**src/rtl/io_test_pkg.sv**
```systemverilog
// Shared types and constants for the on-board I/O test sequencer.
package io_test_pkg;

  typedef enum logic [2:0] {
    IDLE   = 3'd0,
    HOLD   = 3'd1,
    SETTLE = 3'd2,
    CHECK  = 3'd3,
    DONE   = 3'd4
  } state_e;

  localparam int unsigned SW_WIDTH_DEF  = 24;
  localparam int unsigned LED_WIDTH_DEF = 24;

  // Position of the CPU mode field inside the switch vector.
  localparam int unsigned MODE_MSB = 23;
  localparam int unsigned MODE_LSB = 21;

endpackage

```
**src/rtl/io_test_cycle_timer.sv**
```systemverilog
// Loadable down-counter with a registered zero flag; times reset hold and settle.
module io_test_cycle_timer #(
  parameter int unsigned W = 9
) (
  input  logic         clk,
  input  logic         rst,
  input  logic         load,
  input  logic [W-1:0] load_val,
  output logic         zero
);

  logic [W-1:0] count;

  always_ff @(posedge clk) begin
    if (!rst) begin
      count <= '0;
      zero  <= 1'b1;
    end else if (load) begin
      count <= load_val;
      zero  <= (load_val == '0);
    end else if (count != '0) begin
      count <= count - W'(1);
      zero  <= (count == W'(1));
    end
  end

endmodule

```
**src/rtl/io_test_sequencer.sv**
```systemverilog
// Steps the CPU through a table of switch values and checks masked led results.
// Build option: IO_TEST_FAIL_HALT_EN stops the run at the first mismatching step.
module io_test_sequencer
  import io_test_pkg::*;
#(
  parameter int unsigned SW_WIDTH   = SW_WIDTH_DEF,
  parameter int unsigned LED_WIDTH  = LED_WIDTH_DEF,
  parameter int unsigned NUM_STEPS  = 8,
  parameter int unsigned RESET_HOLD = 350,
  parameter int unsigned SETTLE_CYC = 16,
  parameter int unsigned CNT_W      = $clog2(NUM_STEPS + 1)
) (
  input  logic                           clk,
  input  logic                           rst,
  input  logic                           start,
  input  logic [CNT_W-1:0]               num_steps,
  input  logic [NUM_STEPS*SW_WIDTH-1:0]  step_sw,
  input  logic [NUM_STEPS*LED_WIDTH-1:0] step_exp,
  input  logic [NUM_STEPS*LED_WIDTH-1:0] step_mask,
  input  logic [NUM_STEPS-1:0]           step_rst,
  input  logic [LED_WIDTH-1:0]           led_in,
  output logic                           cpu_rst,
  output logic [SW_WIDTH-1:0]            sw_out,
  output logic                           busy,
  output logic                           done,
  output logic                           pass,
  output logic [CNT_W-1:0]               fail_cnt,
  output logic [CNT_W-1:0]               fail_step
);

  localparam int unsigned TMR_MAX = (RESET_HOLD > SETTLE_CYC) ? RESET_HOLD : SETTLE_CYC;
  localparam int unsigned TMR_W   = $clog2(TMR_MAX + 1);
  localparam logic [TMR_W-1:0] HOLD_LOAD   = TMR_W'(RESET_HOLD - 1);
  localparam logic [TMR_W-1:0] SETTLE_LOAD = TMR_W'(SETTLE_CYC - 1);

`ifdef IO_TEST_FAIL_HALT_EN
  localparam bit HALT_ON_FAIL = 1'b1;
`else
  localparam bit HALT_ON_FAIL = 1'b0;
`endif

  state_e                state_q, state_d;
  logic [CNT_W-1:0]      idx_q, idx_d, nxt_idx, last_idx;
  logic [SW_WIDTH-1:0]   sw_d, sw_nxt;
  logic [LED_WIDTH-1:0]  exp_sel, mask_sel;
  logic [CNT_W-1:0]      cnt_d, fstep_d;
  logic                  cpu_rst_d, busy_d, done_d, pass_d;
  logic                  rst_nxt, mismatch, tmr_load, tmr_zero;
  logic [TMR_W-1:0]      tmr_val;

  io_test_cycle_timer #(.W(TMR_W)) u_timer (
    .clk      (clk),
    .rst      (rst),
    .load     (tmr_load),
    .load_val (tmr_val),
    .zero     (tmr_zero)
  );

  // Index of the final step: 0 runs one step, oversize counts clamp to the table.
  always_comb begin
    if (num_steps == '0) begin
      last_idx = '0;
    end else if (num_steps > CNT_W'(NUM_STEPS)) begin
      last_idx = CNT_W'(NUM_STEPS - 1);
    end else begin
      last_idx = num_steps - CNT_W'(1);
    end
  end

  assign nxt_idx = idx_q + CNT_W'(1);

  // Table lookups for the step being checked and the step that follows it.
  always_comb begin
    exp_sel  = '0;
    mask_sel = '0;
    sw_nxt   = '0;
    rst_nxt  = 1'b0;
    for (int i = 0; i < NUM_STEPS; i++) begin
      if (idx_q == CNT_W'(i)) begin
        exp_sel  = step_exp[i*LED_WIDTH +: LED_WIDTH];
        mask_sel = step_mask[i*LED_WIDTH +: LED_WIDTH];
      end
      if (nxt_idx == CNT_W'(i)) begin
        sw_nxt  = step_sw[i*SW_WIDTH +: SW_WIDTH];
        rst_nxt = step_rst[i];
      end
    end
  end

  assign mismatch = |((led_in ^ exp_sel) & mask_sel);

  // Next-state and next-output logic.
  always_comb begin
    state_d   = state_q;
    idx_d     = idx_q;
    sw_d      = sw_out;
    cpu_rst_d = cpu_rst;
    busy_d    = busy;
    done_d    = done;
    pass_d    = pass;
    cnt_d     = fail_cnt;
    fstep_d   = fail_step;
    tmr_load  = 1'b0;
    tmr_val   = '0;
    unique case (state_q)
      IDLE, DONE: begin
        if (start) begin
          state_d   = HOLD;
          idx_d     = '0;
          cnt_d     = '0;
          fstep_d   = '0;
          done_d    = 1'b0;
          pass_d    = 1'b0;
          busy_d    = 1'b1;
          cpu_rst_d = 1'b1;
          sw_d      = step_sw[SW_WIDTH-1:0];
          tmr_load  = 1'b1;
          tmr_val   = HOLD_LOAD;
        end
      end
      HOLD: begin
        if (tmr_zero) begin
          state_d   = SETTLE;
          cpu_rst_d = 1'b0;
          tmr_load  = 1'b1;
          tmr_val   = SETTLE_LOAD;
        end
      end
      SETTLE: begin
        if (tmr_zero) state_d = CHECK;
      end
      CHECK: begin
        if (mismatch) begin
          if (fail_cnt == '0) fstep_d = idx_q;
          if (fail_cnt != CNT_W'(NUM_STEPS)) cnt_d = fail_cnt + CNT_W'(1);
        end
        if ((idx_q == last_idx) || (HALT_ON_FAIL && mismatch)) begin
          state_d = DONE;
          busy_d  = 1'b0;
          done_d  = 1'b1;
          pass_d  = (cnt_d == '0);
        end else begin
          idx_d    = nxt_idx;
          sw_d     = sw_nxt;
          tmr_load = 1'b1;
          if (rst_nxt) begin
            state_d   = HOLD;
            cpu_rst_d = 1'b1;
            tmr_val   = HOLD_LOAD;
          end else begin
            state_d = SETTLE;
            tmr_val = SETTLE_LOAD;
          end
        end
      end
      default: state_d = IDLE;
    endcase
  end

  always_ff @(posedge clk) begin
    if (!rst) begin
      state_q   <= IDLE;
      idx_q     <= '0;
      sw_out    <= '0;
      cpu_rst   <= 1'b1;
      busy      <= 1'b0;
      done      <= 1'b0;
      pass      <= 1'b0;
      fail_cnt  <= '0;
      fail_step <= '0;
    end else begin
      state_q   <= state_d;
      idx_q     <= idx_d;
      sw_out    <= sw_d;
      cpu_rst   <= cpu_rst_d;
      busy      <= busy_d;
      done      <= done_d;
      pass      <= pass_d;
      fail_cnt  <= cnt_d;
      fail_step <= fstep_d;
    end
  end

endmodule
```
**config.mk**
```make
export PLATFORM = ihp-sg13g2
export DESIGN_NAME = io_test_sequencer
export DESIGN_NICKNAME = d
export VERILOG_FILES = /design/src/rtl/io_test_pkg.sv /design/src/rtl/io_test_cycle_timer.sv /design/src/rtl/io_test_sequencer.sv
export SDC_FILE = /design/constraint.sdc
export NUM_CORES = 1
export LEC_CHECK = 0
export BUFFER_PORTS_ARGS = -buffer_cell sg13g2_buf_2
export CAP_MARGIN = 20
export CORE_AREA = 18 18 204 207
export CTS_BUF_LIST = sg13g2_buf_8 sg13g2_buf_16
export DETAILED_ROUTE_END_ITERATION = 12
export DIE_AREA = 0 0 222 225
export PLACE_DENSITY_LB_ADDON = 0.08
export SYNTH_ARGS = -nofsm -noshare
export SYNTH_HDL_FRONTEND = slang
export SYNTH_SLANG_ARGS = --single-unit
```
**constraint.sdc**
```tcl
create_clock -name clk -period 2.25 [get_ports clk]
set_input_delay 0.45 -clock clk [delete_from_list [all_inputs] [get_ports clk]]
set_output_delay 0.45 -clock clk [all_outputs]
set_load 0.05 [all_outputs]
```
==> run_results.csv <==
group,metric,value,unit
critical_path,crit_top_cell,"a22oi_1",
job,maxCapViolCount,0,
die,num_rows,49,
finish,fin_nets,2429,
sta,period_share,94.4,%
critical_path,worstPathArrival,2.18,ns
route,dr_wl_metal4,5040,um
logic_synthesis,synth_ff_type,"dfrbpq_1",
sta,tns,0,ns
finish,post-route-util,59.4,%
route,vias,11800,
clock_tree,clock_path_buffers,2,
power_and_ir_drop,vdd_drop_max,0.00348,V
finish,stdcell_count,1815,
sta,maxSlewHeadroom,85.9,%
route,avgViaCountPerCell,6.49,
sta,finalSetupViolCount,0,
logic_synthesis,synthesis.area,0.0133,mm2
die,start_util,38.8,%
logic_synthesis,synth_cell_types,38,
finish,final_common_cell,"buf_2",
global_route,grt.overflow.total,0,
worst_hold_path,hold_path.class,"flip-flop to flip-flop",
global_route,grt_max_degree,9,
route,wl_metal3,34400,um
global_route,grt_util_all_layers,17.9,%
route,postRouteAntennaNets,0,
critical_path,critical_path_class,"flip-flop to flip-flop",
sta,fmax,471,MHz
logic_synthesis,muxShareOfSynthArea,14.4,%
worst_hold_path,whs_path_depth,2,
critical_path,endpoint_kind,"flip-flop",
logic_synthesis,ys_warn_count,1,
placed_design,place_inst,1801,
sta,fin_worst_skew,0.00396,ns
finish,drive_gt1_share,40.6,%
route,metal2_length,31900,um
global_route,antenna_found_initial,0,
logic_synthesis,synthXorXnorAreaFrac,1.52,%
sta,hold_viol,0,
logic_synthesis,ys_seq_area_share,19.5,%
critical_path,worstPathMaxFanout,8,
finish,fillCellCount,2088,
route,finalWirelength,71600,um
placed_design,dp.final_hpwl,64200,um
finish,final_area,0.0205,mm2
clock_tree,cts_buffers,9,
logic_synthesis,synth.avg_cell_area,12.8,um2
clock_tree,clock_latency,0.18,ns
die,core_area,0.0344,mm2
die,tap_cells,0,
clock_tree,cts.sinks,53,
route,drt_iter0_drc,946,
logic_synthesis,yosys.area_share.simple,29.0,%
route,drc,0,
critical_path,critPathMaxStageDelay,0.21,ns
power_and_ir_drop,power_density,182,mW/mm2
critical_path,path_cells,"buf_8, buf_2, buf_1, nand2b_1, a21oi_1, nor4_1, xnor2_1, a22oi_1, nand3b_1, nor4_2, nand2_2, buf_4, a22oi_1, a21oi_2",
critical_path,required,2.30,ns
logic_synthesis,synth_comb_area_leader,"simple AND/OR/NAND/NOR gates",
finish,antenna_cells,0,
clock_tree,tritoncts,"built",
placed_design,port_buffers,650,
placed_design,dpl_cell_area,0.0201,mm2
die,dieArea,0.0500,mm2
sta,drv_fanout,0,
sta,maxSlewViolCount,0,
logic_synthesis,ys_ff_latch,53,
sta,tightest_slew,0.355,ns
sta,rsz0062_at_grt,"false",
logic_synthesis,synthCells,1039,
critical_path,worstSetupStartpointType,"flip-flop",
global_route,grt_pass1_wl,97600,um
logic_synthesis,yosysTopAreaCell,"dfrbpq_1",
logic_synthesis,synth_area_leaders,"dfrbpq_1 (19%), mux2_1 (14%), a22oi_1 (13%), a221oi_1 (5.3%), a21oi_1 (4.0%)",
critical_path,crit_slowest_cell,"dfrbpq_1",
logic_synthesis,synth_compound_area_share,26.8,%
clock_tree,clk_pin_slew,0.03,ns
route,wl_per_cell,39.4,um
die,die_x,222,um
global_route,grt_pass1_vias,11500,
sta,fin_crit,2.12,ns
clock_tree,htree_levels,3,
logic_synthesis,synth.top_cell.area_share,19.5,%
critical_path,ff2ff_path_depth,14,
die,ios,651,
clock_tree,ctsRootBufferMaster,"buf_8",
run_status,run_status,"finished clean",
placed_design,routabilityCongestion,0.755,
die,die_h,225,um
route,first_pass_iters,5,
finish,layout_common_cells,"buf_2 (679), a22oi_1 (156), buf_1 (122), mux2_1 (102), nand2_1 (60)",
power_and_ir_drop,p_leak,0.975,uW
finish,syn2layout_area_growth,53.2,%
synthesized netlist by cell type, types with 17 or more instances:
cell type	count
nand4_1	31
nor3_1	56
a21oi_1	59
and2_1	27
mux2_1	102
nand2_1	60
nor2_1	43
buf_1	63
nand2b_1	52
o21ai_1	39
nand3_1	58
dfrbpq_1	53
a221oi_1	49
nand3b_1	32
buf_2	36
a21o_1	19
inv_1	17
a22oi_1	156
flip-flops by register name, indices dropped and copies added (netlist names):
| name | count |
|---|---|
| fail_step | 4 |
| sw_out | 24 |
| cpu_rst | 1 |
| pass | 1 |
| done | 1 |
| busy | 1 |
| fail_cnt | 4 |
| u_timer.zero | 1 |
| u_timer.count | 9 |
| state_q | 3 |
| idx_q | 4 |
worst max-delay path, delay by kind of cell, from the launching register on:
family                    cells  cell delay [ns]
xor gates and xnor gates      1             0.13
DFF                           1             0.21
and+or+nand+nor               5             0.75
AOI/OAI and AO/OA             4             0.39
buffers and inverters         4             0.53
routing by layer:
layer	vias to the layer above	share of wire [%]	GRT usage, %
Metal2	5619	45	40.6
Metal3	654	48	30.9
Metal5	-	0.25	0.0917
Metal1	5499	-	-
Metal4	8	7.0	0.997
stage by stage:
| stage | hold slack [ns] | setup slack [ns] | total power [uW] |
|---|---|---|---|
| final | 0.296 | 0.127 | 3720 |
| after global routing | 0.322 | 0.00263 | 3890 |
| after detailed placement | 0.281 | -0.0136 | 3170 |
| after CTS | 0.293 | 0.0517 | 3710 |
| after floorplan | 0.280 | 0.368 | 2430 |
| after global placement | 0.280 | 0.0228 | 3140 |
what timing repair did:
item / 4_1_cts / 5_1_grt
hold buffers: 0 / 0
pin swaps: 0 / 4
setup endpoints to repair: 6 / 15
setup buffers: 0 / 2
gates resized for setup: 1 / 16
worst paths after layout:
check	start	endpoint	slack [ns]
setup reg to reg	idx_q[2]$_SDFFE_PN0P_	fail_cnt[1]$_SDFFE_PN0P_	0.13
setup / recovery	idx_q[2]$_SDFFE_PN0P_	fail_cnt[1]$_SDFFE_PN0P_	0.13
hold reg to reg	fail_step[3]$_SDFFE_PN0P_	fail_step[3]$_SDFFE_PN0P_	0.30
hold / removal	fail_step[3]$_SDFFE_PN0P_	fail_step[3]$_SDFFE_PN0P_	0.30
logic make-up after synthesis:
kind of cell / Yosys count
and+or+nand+nor: 412
AOI/OAI and AO/OA: 325
buffers and inverters: 130
muxes: 104
DFF: 53
xor gates and xnor gates: 14
other: 1
power by group:
part,internal [uW],total [uW],switching (uW)
clock,299,532,233
sequential,1490,1560,74.7
combinational,764,1630,864
layout make-up:
| class | count | area [um2] | share of cell area, % |
|---|---|---|---|
| Timing Repair Buffer | 825 | 7540 | 36.9 |
| Inverter | 17 | 94.3 | 0.461 |
| Clock inverter | 3 | 16.3 | 0.0799 |
| Multi-Input combinational cell | 855 | 9600 | 47.0 |
| Tie cell | 53 | 385 | 1.88 |
| Sequential cell | 53 | 2600 | 12.7 |
| Clock buffer | 9 | 212 | 1.04 |
Note: power is estimated with default switching activity, not from simulation.
